==> config.mk <==
export PLATFORM = asap7
export DESIGN_NAME = seg7_scan_decoder_flat
export DESIGN_NICKNAME = d
export VERILOG_FILES = /design/src/rtl/seg7_pkg.sv /design/src/rtl/seg7_scan_decoder_if.sv /design/src/rtl/seg7_pattern_decode.sv /design/src/rtl/seg7_scan_decoder.sv /design/src/flat_wrapper.sv
export SDC_FILE = /design/constraint.sdc
export NUM_CORES = 1
export LEC_CHECK = 0
export BUFFER_PORTS_ARGS = -buffer_cell BUFx2_ASAP7_75t_R
export CELL_PAD_IN_SITES_DETAIL_PLACEMENT = 1
export CELL_PAD_IN_SITES_GLOBAL_PLACEMENT = 1
export CORE_AREA = 1 1 14 14.2
export CORNER = TC
export CTS_CLUSTER_SIZE = 20
export DETAILED_ROUTE_END_ITERATION = 8
export DIE_AREA = 0 0 15 15.2
export GPL_TIMING_DRIVEN = 1
export PLACE_DENSITY_LB_ADDON = 0.1
export SYNTH_ARGS = -nofsm -noshare
export SYNTH_HDL_FRONTEND = slang
export SYNTH_SLANG_ARGS = --single-unit
==> constraint.sdc <==
# times in ps, capacitances in fF
create_clock -name clk -period 538 [get_ports clk]
set_input_delay 80.7 -clock clk [delete_from_list [all_inputs] [get_ports clk]]
set_output_delay 80.7 -clock clk [all_outputs]
set_load 5 [all_outputs]
==> src/rtl/seg7_pkg.sv <==
// Shared seven-segment constants (active-low, bit0 = a .. bit6 = g).
// Used by both the display-driver side and the scan decoder.
package seg7_pkg;

    localparam int NIB_W = 4;

    localparam logic [6:0] SEG7_0     = 7'h40;
    localparam logic [6:0] SEG7_1     = 7'h79;
    localparam logic [6:0] SEG7_2     = 7'h24;
    localparam logic [6:0] SEG7_3     = 7'h30;
    localparam logic [6:0] SEG7_4     = 7'h19;
    localparam logic [6:0] SEG7_5     = 7'h12;
    localparam logic [6:0] SEG7_6     = 7'h02;
    localparam logic [6:0] SEG7_7     = 7'h78;
    localparam logic [6:0] SEG7_8     = 7'h00;
    localparam logic [6:0] SEG7_9     = 7'h10;
    localparam logic [6:0] SEG7_A     = 7'h08;
    localparam logic [6:0] SEG7_B     = 7'h03;
    localparam logic [6:0] SEG7_C     = 7'h46;
    localparam logic [6:0] SEG7_D     = 7'h21;
    localparam logic [6:0] SEG7_E     = 7'h06;
    localparam logic [6:0] SEG7_F     = 7'h0E;
    localparam logic [6:0] SEG7_BLANK = 7'h7F;

endpackage

==> src/rtl/seg7_scan_decoder_if.sv <==
// Frame output bus of the scan decoder: valid/ready plus frame payload.
// The decoder is the master; the consumer is the slave.
interface seg7_scan_decoder_if #(
    parameter int NDIG = 8
);
    import seg7_pkg::*;

    logic                    out_valid;
    logic                    out_ready;
    logic [NIB_W*NDIG-1:0]   out_digits;
    logic [NDIG-1:0]         out_err;
    logic                    out_ovf;

    modport master (
        output out_valid,
        output out_digits,
        output out_err,
        output out_ovf,
        input  out_ready
    );

    modport slave (
        input  out_valid,
        input  out_digits,
        input  out_err,
        input  out_ovf,
        output out_ready
    );

endinterface

==> src/rtl/seg7_pattern_decode.sv <==
// Active-low 7-segment pattern to 4-bit value; err flags undecodable codes.
// Hex letters A..F decode only when SEG7_HEX_EN is defined.
module seg7_pattern_decode
    import seg7_pkg::*;
(
    input  logic [6:0]       pattern,
    output logic [NIB_W-1:0] value,
    output logic             err
);

    // Table lookup; anything unlisted (including blank) is an error.
    always_comb begin
        value = '0;
        err   = 1'b0;
        case (pattern)
            SEG7_0: value = 4'd0;
            SEG7_1: value = 4'd1;
            SEG7_2: value = 4'd2;
            SEG7_3: value = 4'd3;
            SEG7_4: value = 4'd4;
            SEG7_5: value = 4'd5;
            SEG7_6: value = 4'd6;
            SEG7_7: value = 4'd7;
            SEG7_8: value = 4'd8;
            SEG7_9: value = 4'd9;
`ifdef SEG7_HEX_EN
            SEG7_A: value = 4'd10;
            SEG7_B: value = 4'd11;
            SEG7_C: value = 4'd12;
            SEG7_D: value = 4'd13;
            SEG7_E: value = 4'd14;
            SEG7_F: value = 4'd15;
`endif
            default: err = 1'b1;
        endcase
    end

endmodule

==> src/rtl/seg7_scan_decoder.sv <==
// Samples a multiplexed 7-seg bus, debounces, decodes and assembles frames.
// Optional hex-letter decode via macro SEG7_HEX_EN (see seg7_pattern_decode).
module seg7_scan_decoder
    import seg7_pkg::*;
#(
    parameter int NDIG   = 8,
    parameter int STABLE = 4
) (
    input  logic            clk,
    input  logic            rst,
    input  logic [6:0]      seg_i,
    input  logic [NDIG-1:0] an_i,
    seg7_scan_decoder_if.master out
);

    localparam int SW = 7 + NDIG;
    localparam logic [3:0] CNT_MAX = 4'(STABLE - 1);
    localparam logic [3:0] CNT_PRE = 4'(STABLE - 2);

    logic [SW-1:0] smp;
    logic [SW-1:0] din;
    logic [3:0]    cnt;
    logic          same;
    logic          commit;

    logic [NDIG-1:0] hot;
    logic            strobe_ok;
    logic            wr;

    logic [NIB_W-1:0] dec_val;
    logic             dec_err;

    logic [NDIG-1:0][NIB_W-1:0] slot_val;
    logic [NDIG-1:0][NIB_W-1:0] slot_val_n;
    logic [NDIG-1:0]            slot_err;
    logic [NDIG-1:0]            slot_err_n;
    logic [NDIG-1:0]            seen;
    logic [NDIG-1:0]            seen_n;

    logic done;
    logic xfer;
    logic load;
    logic drop;

    logic                       valid_q;
    logic [NDIG-1:0][NIB_W-1:0] digits_q;
    logic [NDIG-1:0]            err_q;
    logic                       ovf_q;

    assign din    = {seg_i, an_i};
    assign same   = (din == smp);
    assign commit = same && (cnt == CNT_PRE);

    // Input sample register and stability run counter.
    always_ff @(posedge clk) begin
        if (rst) begin
            smp <= '1;
            cnt <= '0;
        end else begin
            smp <= din;
            if (!same)
                cnt <= '0;
            else if (cnt != CNT_MAX)
                cnt <= cnt + 4'd1;
        end
    end

    seg7_pattern_decode u_dec (
        .pattern (smp[SW-1:NDIG]),
        .value   (dec_val),
        .err     (dec_err)
    );

    // Strobe must be exactly one digit low to address a slot.
    always_comb begin
        hot       = ~smp[NDIG-1:0];
        strobe_ok = (hot != '0) && ((hot & (hot - 1'b1)) == '0);
        wr        = commit && strobe_ok;
    end

    // Next slot contents and seen mask after this commit.
    always_comb begin
        slot_val_n = slot_val;
        slot_err_n = slot_err;
        seen_n     = seen;
        for (int i = 0; i < NDIG; i++) begin
            if (wr && hot[i]) begin
                slot_val_n[i] = dec_val;
                slot_err_n[i] = dec_err;
                seen_n[i]     = 1'b1;
            end
        end
        done = wr && (&seen_n);
    end

    // Frame load vs. drop decision against the output handshake.
    always_comb begin
        xfer = valid_q && out.out_ready;
        load = done && (!valid_q || out.out_ready);
        drop = done && valid_q && !out.out_ready;
    end

    // Slot storage and partial-frame tracking.
    always_ff @(posedge clk) begin
        if (rst) begin
            slot_val <= '0;
            slot_err <= '0;
            seen     <= '0;
        end else begin
            slot_val <= slot_val_n;
            slot_err <= slot_err_n;
            seen     <= done ? '0 : seen_n;
        end
    end

    // Output frame register, valid flag and sticky overflow.
    always_ff @(posedge clk) begin
        if (rst) begin
            valid_q  <= 1'b0;
            digits_q <= '0;
            err_q    <= '0;
            ovf_q    <= 1'b0;
        end else begin
            if (load) begin
                valid_q  <= 1'b1;
                digits_q <= slot_val_n;
                err_q    <= slot_err_n;
            end else if (xfer) begin
                valid_q <= 1'b0;
            end
            if (drop)
                ovf_q <= 1'b1;
            else if (xfer)
                ovf_q <= 1'b0;
        end
    end

    assign out.out_valid  = valid_q;
    assign out.out_digits = digits_q;
    assign out.out_err    = err_q;
    assign out.out_ovf    = ovf_q;

endmodule

==> src/flat_wrapper.sv <==
// flat-port wrapper written by rule: the top's interface ports become plain ports
module seg7_scan_decoder_flat import seg7_pkg::*;
#(
    parameter int NDIG   = 8,
    parameter int STABLE = 4
)
  (clk, rst, seg_i, an_i, out_out_valid, out_out_digits, out_out_err, out_out_ovf, out_out_ready);
  seg7_scan_decoder_if #(.NDIG(NDIG)) out_i ();
  input  logic clk;
  input  logic rst;
  input  logic [6:0] seg_i;
  input  logic [NDIG-1:0] an_i;
  output wire logic [$bits(out_i.out_valid)-1:0] out_out_valid;
  output wire logic [$bits(out_i.out_digits)-1:0] out_out_digits;
  output wire logic [$bits(out_i.out_err)-1:0] out_out_err;
  output wire logic [$bits(out_i.out_ovf)-1:0] out_out_ovf;
  input wire logic [$bits(out_i.out_ready)-1:0] out_out_ready;
  assign out_out_valid = out_i.out_valid;
  assign out_out_digits = out_i.out_digits;
  assign out_out_err = out_i.out_err;
  assign out_out_ovf = out_i.out_ovf;
  assign out_i.out_ready = out_out_ready;
  seg7_scan_decoder #(.NDIG(NDIG), .STABLE(STABLE)) u_core (.clk(clk), .rst(rst), .seg_i(seg_i), .an_i(an_i), .out(out_i));
endmodule
==> Word-level counts from Yosys, hierarchy flattened <==
Index checks and enable logic that the tools add are counted.
{ "totals": {"wordCells": 97, "latchBits": 0, "ram_bits": 0, "mem_count": 0, "mem_bits_ro": 0, "regBits": 109, "inputBits": 18} }
{ "classes": {"n_mux": 29, "n_lt_le_gt_ge": 0, "shifts": 0, "div_mod_pow": 0, "n_reduce_logical": 28, "bitwise_logic": 3, "n_mul": 0, "eq_ne": 12, "addsub": 2} }
{ "ops": {"columns": ["operator", "n"], "rows": [
  ["4-bit one-hot mux with 9 select lines", 1],
  ["4-bit 2-to-1 mux", 8],
  ["7-bit by 5-bit == test with 1-bit output, second input constant", 3],
  ["7-bit == test, second input constant", 3],
  ["1-bit 2-to-1 mux", 20],
  ["1-bit logical AND", 16],
  ["15-bit == test", 1],
  ["7-bit by 6-bit == test with 1-bit output, second input constant", 2],
  ["10-bit OR reduction", 1],
  ["8-bit bitwise AND", 1],
  ["8-bit zero test", 1],
  ["8-bit inverter", 1],
  ["8-bit AND reduction", 1],
  ["8-bit nonzero test", 1],
  ["8-bit by 1-bit subtractor with 8-bit output, second input constant", 1],
  ["7-bit by 2-bit == test with 1-bit output, second input constant", 1],
  ["7-bit zero test", 1],
  ["4-bit by 1-bit adder with 4-bit output, second input constant", 1],
  ["4-bit by 2-bit == test with 1-bit output, second input constant", 1],
  ["4-bit by 2-bit inequality test with 1-bit output, second input constant", 1],
  ["2-bit nonzero test", 2],
  ["2-bit OR reduction", 2],
  ["1-bit zero test", 2],
  ["1-bit logical OR", 1],
  ["1-bit inverter", 1]
]} }

==> Longest topological paths before layout <==
Gate-level depths: netlist of the first run.
{ "depth": {"word_depth": 13, "depth_mapped": 11, "ltp_nobuf": 7} }

==> Cells and area by module <==
Synthesis of the first run repeated with hierarchy kept, for this count alone.
{ "hier_totals": {"hier_cells": 579, "hier_area_um2": 77.755} }
{ "modules_own_cells": {"columns": ["module", "instances", "area_per_inst_um2", "cells_per_inst"], "rows": [
  ["seg7_scan_decoder", 1, 74.504, 543],
  ["seg7_pattern_decode", 1, 3.251, 36]
]} }

==> Least setup slack after synthesis of the first run <==
OpenSTA, ideal clock, no wires.
{ "synth_timing": {"path_kind": "input-to-reg", "from": "input port an_i[0]", "to": "register u_core.err_q[6] (netlist: u_core.out.out_err[6])", "arrival_time_ps": 392.4, "setup_ps": 18.0, "stages": 10, "setup_slack_ps": 127.5, "path_buffers": 3, "cell_sequence": "XNOR2x2 OR4x2 OR4x1 BUFx6f OA31x2 OR5x1 BUFx3 BUFx3 OAI21x1 OA21x2"} }
{ "synth_between": {"elab_chain_cells": 8, "elab_cells_between_ends": 23, "classes_between": "eq/ne (1); mux (9); reduce/logical (13)"} }
{ "synth_rtl": {"columns": ["item", "line", "text"], "rows": [
  ["start, declared", "flat_wrapper.sv:12", "input logic [NDIG-1:0] an_i;"],
  ["15-bit == test *", "seg7_scan_decoder.sv:51", "assign same = (din == smp);"],
  ["1-bit logical AND *", "seg7_scan_decoder.sv:52", "assign commit = same && (cnt == CNT_PRE);"],
  ["1-bit logical AND *", "seg7_scan_decoder.sv:78", "wr = commit && strobe_ok;"],
  ["1-bit logical AND", "seg7_scan_decoder.sv:87", "if (wr && hot[i]) begin"],
  ["1-bit 2-to-1 mux", "seg7_scan_decoder.sv:87", null],
  ["8-bit AND reduction", "seg7_scan_decoder.sv:93", "done = wr && (&seen_n);"],
  ["1-bit logical AND", "seg7_scan_decoder.sv:93", null],
  ["1-bit logical AND", "seg7_scan_decoder.sv:99", "load = done && (!valid_q || out.out_ready);"],
  ["end signal, assigned", "seg7_scan_decoder.sv:127", "err_q <= slot_err_n;"],
  ["end, declared", "seg7_scan_decoder.sv:47", "logic [NDIG-1:0] err_q;"]
]} }
Every way passes the cells marked *; elsewhere a longest branch is shown, timed or not.
A chain may end at the register's enable or synchronous reset.

==> Worst setup path after layout of the first run <==
{ "layout_timing": {"from": "register u_core.smp[0]", "to": "register u_core.err_q[1] (netlist: u_core.out.out_err[1])"} }
{ "layout_between": {"elab_chain_cells": 11, "elab_cells_between_ends": 29, "classes_between": "add/sub (1); eq/ne (1); mux (9); bitwise (2); reduce/logical (16)"} }
{ "layout_rtl": {"columns": ["item", "line", "text"], "rows": [
  ["start, declared", "seg7_scan_decoder.sv:20", "logic [SW-1:0] smp;"],
  ["start signal, assigned", "seg7_scan_decoder.sv:60", "smp <= din;"],
  ["8-bit inverter", "seg7_scan_decoder.sv:76", "hot = ~smp[NDIG-1:0];"],
  ["8-bit by 1-bit subtractor with 8-bit output", "seg7_scan_decoder.sv:77", "strobe_ok = (hot != '0) && ((hot & (hot - 1'b1)) == '0);"],
  ["8-bit bitwise AND", "seg7_scan_decoder.sv:77", null],
  ["8-bit zero test", "seg7_scan_decoder.sv:77", null],
  ["1-bit logical AND", "seg7_scan_decoder.sv:77", null],
  ["1-bit logical AND", "seg7_scan_decoder.sv:78", null],
  ["1-bit logical AND", "seg7_scan_decoder.sv:87", null],
  ["1-bit 2-to-1 mux", "seg7_scan_decoder.sv:87", null],
  ["8-bit AND reduction", "seg7_scan_decoder.sv:93", null],
  ["1-bit logical AND", "seg7_scan_decoder.sv:93", null],
  ["1-bit logical AND", "seg7_scan_decoder.sv:99", null]
]} }
Several ways; a longest one is shown, not always the timed one.

==> results of run 1 <==
[layout make-up]
class                           count  area share, %
Clock inverter                      2          0.224
Clock buffer                       14           1.92
Inverter                           79           4.42
Timing Repair Buffer               62           5.98
Multi-Input combinational cell    307           43.3
Tap cell                           96           3.58
Sequential cell                   109           40.6
[how the worst max path moves through the flow]
stage / endpoint / start / slack (ps) / cells after the start
after detailed placement: u_core.out.out_digits[31]$_SDFFE_PP0P_ / an_i[0] / 68 / 9
after CTS: u_core.out.out_digits[31]$_SDFFE_PP0P_ / u_core.smp[0]$_SDFF_PP1_ / 88 / 8
after floorplan: u_core.out.out_err[6]$_SDFFE_PP0P_ / an_i[0] / 128 / 10
final: u_core.out.out_err[1]$_SDFFE_PP0P_ / u_core.smp[0]$_SDFF_PP1_ / 71 / 8
after global routing: u_core.out.out_err[4]$_SDFFE_PP0P_ / u_core.smp[0]$_SDFF_PP1_ / 52 / 8
after global placement: u_core.out.out_digits[11]$_SDFFE_PP0P_ / an_i[0] / 75 / 9
[placed cells by master (no fill, tap or decap), drive strengths merged, types with 6 or more instances in the layout]
cell	instances
OR4	14
AND4	6
OR3	11
BUF	76
DFFHQN	109
NOR2	9
OAI21	42
AND2	12
XNOR2	17
OR5	12
OA211	37
OA21	49
NAND2	36
OR2	24
INV	81
[sequential cells by signal (all words and copies together), names as in the netlist]
name / flops
u_core.cnt: 4
u_core.out.out_digits: 32
u_core.out.out_err: 8
u_core.out.out_ovf: 1
u_core.out.out_valid: 1
u_core.seen: 8
u_core.slot_err: 8
u_core.slot_val: 32
u_core.smp: 15
[metrics by stage]
| stage | worst slack (ps) | utilization (%) | instance area (sq um) |
|---|---|---|---|
| after floorplan | 128 | - | 74.6 |
| after global placement | 74.7 | 45.6 | 76.6 |
| after detailed placement | 68.5 | 45.6 | 76.6 |
| after CTS | 87.9 | 46.6 | 78.3 |
| after global routing | 52.4 | 46.6 | 78.3 |
| final | 70.6 | 46.6 | 78.3 |
[cells by family after synthesis]
logic type               after synthesis  share of synthesized area (%)
XOR/XNOR                              22                           4.75
adder cells (fa/ha/maj)                1                          0.176
flip-flops                           109                           42.6
AO/OA/AOI/OAI                        147                           22.9
AND/OR/NAND/NOR                      137                           17.5
buffers and inverters                144                           12.0
[worst max-delay path: stages (launching register included)]
cell      delay (ps)
DFFHQNx1          78
XNOR2x2           44
OR4x2             53
OR4x1             67
OA31x2            38
OR5x1             52
BUFx10            46
OAI21x1           20
OA21x2            27
[per-layer routing]
layer	GRT usage [%]	wire length, um	up-vias
M3	14.7	628	136
M1	-	-	1862
M4	1.72	56	42
M2	16.8	586	2471
M6	0	0	0
M5	2.72	45	0
M7	0	0	-
[power by group through the flow]
stage          clock, mW  combinational, mW  sequential [mW]
3_3_place_gp           0             0.0278            0.253
5_1_grt            0.137             0.0295            0.242
4_1_cts            0.131             0.0281            0.242
2_1_floorplan          0             0.0243            0.252
3_5_place_dp           0             0.0281            0.253
6_report           0.128             0.0279            0.242
==> results.ini, run 1 <==
[clocking]
clock_latency_ps = 68
root_buffer = BUFx4
cts_hold_buf = 0
post-cts-setup-buffers = 0
htreeDepth = 3
cts_tree = built
numCtsBuffers = 9
path_clk_slew_ps = 30
cts_resized = 0
clkSinkCount = 109
max-clock-path-buffers = 2

[placed_design]
hpwl_um = 934
gp_congestion = 0.540
dp.cells = 653
port_buffers = 59

[power]
cellPowerDensity_nw_per_um2 = 5080
clockPowerShare_pct = 32.1
swShare_pct = 23.9
p_seq_share_pct = 60.9
intPower_mw = 0.302
p_comb_share_pct = 7.0
leakage_nw = 75.8
p_sw_mw = 0.0951
vdd_drop_max_mv = 1.39
total_power_mw = 0.397

[synthesis]
yosysWarnings = 1
ys_ff_latch = 109
synth.top_cell.area_share_pct = 42.6
netlist_instances = 560
synth_area_leaders = DFFHQNx1 (43%), OA21x2 (6.7%), OAI21x1 (6.6%)
synth-main-ff-cell = DFFHQNx1
async_flop_share_pct = 0
yosysMostFrequentCell = DFFHQNx1
ys_top_cells_by_count = DFFHQNx1 (109), INVx1 (79), BUFx2 (51), OA21x2 (49), OAI21x1 (42)
synth_cell_types = 32
syn_area_sq_um = 74.6
synth_area_per_cell_sq_um = 0.133
syn-num-nets = 578
yosysSeqAreaShare_pct = 42.6
yosys.area.top_type = DFFHQNx1

[outcome]
status = completed

[floorplan]
initial_core_util_pct = 44.4
io_pins = 60
coreArea_sq_um = 168
die_area_sq_um = 228
die_w_um = 15
die_h_um = 15.2
rows = 48

[layout]
instances_no_fill = 669
multiInputGateArea_sq_um = 33.9
drive_gt1_share_pct = 40.0
synthToLayoutAreaGrowth_pct = 4.95
fill_cells = 1080
seqCellArea_sq_um = 31.8
fin_nets = 586
diodes = 0

[critical_path]
r2r_cells = 8
cp.required_ps = 592
worstSetupEndpointType = flip-flop
cp.arrival_ps = 522
crit_type = flip-flop to flip-flop
rrSetupSlack_ps = 71
r2r-start = u_core.smp[0]$_SDFF_PP1_
critPathMaxFanout = 80
cp-start-kind = flip-flop
r2r-end = u_core.out.out_err[1]$_SDFFE_PP0P_

[timing]
whs_ps = 27.1
timing.fmax_ghz = 2.14
final-max-slew-violation-count = 0
finalSetupViolCount = 0
rsz0062_at_grt = false
relSlewSlack_pct = 22.7
hold_violations = 0
skew_ps = 5.31
post-route-period-util_pct = 86.9
tightestPinTransition_ps = 247
min_period_ps = 467
tns_ps = 0

[routing]
drt_iter0_markers = 103
drc = 0
antenna_left = 0
via_per_inst = 6.74
drt-total-wl_um = 1320
vias = 4511
wire_per_inst_um = 1.97
firstDrtPassIters = 4

[grt]
grt_pass1_wl_um = 2160
grt_max_degree = 81
first_global_vias = 4487
gr-usage-all-layers_pct = 7.37
grt_overflow_total = 0

[min_path]
hp-class = input port to flip-flop
hold_depth = 2
min_from = out_out_ready
min_to = u_core.out.out_ovf$_SDFFE_PP0P_

[flow_run]
maxCapViolCount = 0

Note: power is estimated with default switching activity, not from simulation.
==> run 2: changes to the inputs <==
--- a/config.mk
+++ b/config.mk
@@ -8,11 +8,11 @@
 export BUFFER_PORTS_ARGS = -buffer_cell BUFx2_ASAP7_75t_R
 export CELL_PAD_IN_SITES_DETAIL_PLACEMENT = 1
 export CELL_PAD_IN_SITES_GLOBAL_PLACEMENT = 1
-export CORE_AREA = 1 1 14 14.2
+export CORE_AREA = 1 1 12.9 15.5
 export CORNER = TC
 export CTS_CLUSTER_SIZE = 20
 export DETAILED_ROUTE_END_ITERATION = 8
-export DIE_AREA = 0 0 15 15.2
+export DIE_AREA = 0 0 13.9 16.5
 export GPL_TIMING_DRIVEN = 1
 export PLACE_DENSITY_LB_ADDON = 0.1
 export SYNTH_ARGS = -nofsm -noshare
==> results.ini, run 2 (synthesis results as in run 1) <==
[floorplan]
io_pins = 60
die_w_um = 13.9
initial_core_util_pct = 44.1
die_area_sq_um = 229
rows = 53
die_h_um = 16.5
coreArea_sq_um = 169

[layout]
fill_cells = 1091
fin_nets = 586
synthToLayoutAreaGrowth_pct = 5.51
most-common-layout-cells = DFFHQNx1 (109), INVx1 (79), BUFx2 (60)
drive_gt1_share_pct = 39.5
diodes = 0
final_common_cell = DFFHQNx1
final_util_pct = 46.5

[clocking]
post-cts-setup-buffers = 0
cts_resized = 0
path_clk_slew_ps = 31
cts_hold_buf = 0
htreeDepth = 3
cts_tree = built
numCtsBuffers = 9
clkSinkCount = 109
max-clock-path-buffers = 2
root_buffer = BUFx4
clock_latency_ps = 67

[critical_path]
r2r-start = u_core.smp[0]$_SDFF_PP1_
cp-start-kind = flip-flop
critPathMaxFanout = 80
cp.required_ps = 592
r2r_cells = 8
cp.arrival_ps = 545
rrSetupSlack_ps = 46
crit_type = flip-flop to flip-flop
worstSetupEndpointType = flip-flop
r2r-end = u_core.out.out_digits[26]$_SDFFE_PP0P_

[placed_design]
port_buffers = 59
hpwl_um = 971
gp_congestion = 0.522
place_ws_ps = 52.4

[power]
vdd_drop_max_mv = 1.40
total_power_mw = 0.412
cellPowerDensity_nw_per_um2 = 5240
leakage_nw = 76.1

[grt]
grt_pass1_wl_um = 2160
grt_overflow_total = 0
grt_max_degree = 81
first_global_vias = 4532
gr-usage-all-layers_pct = 7.40

[timing]
tns_ps = 0
hold_violations = 0
final-max-slew-violation-count = 0
finalSetupViolCount = 0
tightestPinTransition_ps = 247
timing.fmax_ghz = 2.03
min_period_ps = 492
post-route-period-util_pct = 91.4
fin_ws_ps = 46.3
rsz0062_at_grt = false
skew_ps = 5.83
relSlewSlack_pct = 23.0

[routing]
antenna_left = 0
wire_per_inst_um = 1.99
drt_iter0_markers = 113
drt-total-wl_um = 1340
drc = 0
firstDrtPassIters = 3
via_per_inst = 6.65
vias = 4487

[outcome]
status = completed

[min_path]
hp-class = input port to flip-flop
hold_depth = 2
min_to = u_core.out.out_ovf$_SDFFE_PP0P_
min_from = out_out_ready

[flow_run]
maxCapViolCount = 0

==> run 2: cell count changes in the layout (fill, tap and decap cells not counted), sizes merged <==
cell / before / now
BUF: 76 / 74
INV: 81 / 79
==> run 2: where the power goes <==
part,switching (mW),internal [mW],leakage [nW],total [mW]
Sequential,0.00321,0.239,23.9,0.242
Clock,0.0731,0.0692,2.58,0.142
Combinational,0.0149,0.0130,49.6,0.0280
Total,0.0912,0.321,76.1,0.412
==> run 2: critical path, cell delays in order, from the launching register on <==
cell and delay [ps]:
DFFHQNx1 81, XNOR2x2 46, OR4x2 53, OR4x1 67, OA31x2 37, OR5x1 51
BUFx6f 46, OAI21x1 24, OA21x2 27
==> run 2: layout make-up <==
type | instances | area (sq um) | share of cell area [%]
Inverter | 79 | 3.46 | 4.39
Sequential cell | 109 | 31.8 | 40.4
Timing Repair Buffer | 62 | 4.62 | 5.87
Tap cell | 106 | 3.09 | 3.93
Clock buffer | 12 | 1.87 | 2.37
Multi-Input combinational cell | 307 | 33.9 | 43.0
==> run 2: metrics by stage <==
step,cell area [sq um],cells,hold WS (ps)
floorplan,74.6,560,50.3
CTS,78.7,675,27.1
global route,78.7,675,25.0
global placement,76.8,663,52.7
finish,78.7,675,28.3
detailed placement,76.8,663,52.7
==> run 2: worst max-delay path by stage <==
stage / startpoint / to / slack, ps
floorplan: an_i[0] / u_core.out.out_err[6]$_SDFFE_PP0P_ / 128
global placement: an_i[0] / u_core.out.out_digits[25]$_SDFFE_PP0P_ / 61
detailed placement: an_i[0] / u_core.out.out_digits[15]$_SDFFE_PP0P_ / 52
CTS: u_core.smp[0]$_SDFF_PP1_ / u_core.out.out_digits[25]$_SDFFE_PP0P_ / 69
global route: u_core.smp[0]$_SDFF_PP1_ / u_core.out.out_digits[26]$_SDFFE_PP0P_ / 33
finish: u_core.smp[0]$_SDFF_PP1_ / u_core.out.out_digits[26]$_SDFFE_PP0P_ / 46
==> run 2: per-layer routing <==
| metal | routed length (um) | up-vias | part of all wire, % | global-route usage, % |
|---|---|---|---|---|
| M1 | - | 1857 | - | - |
| M2 | 569 | 2479 | 42 | 16.0 |
| M3 | 680 | 111 | 51 | 15.7 |
| M4 | 51 | 40 | 3.8 | 1.71 |
| M5 | 41 | 0 | 3.1 | 2.48 |
| M6 | 0 | 0 | 0 | 0 |
| M7 | 0 | - | 0 | 0 |
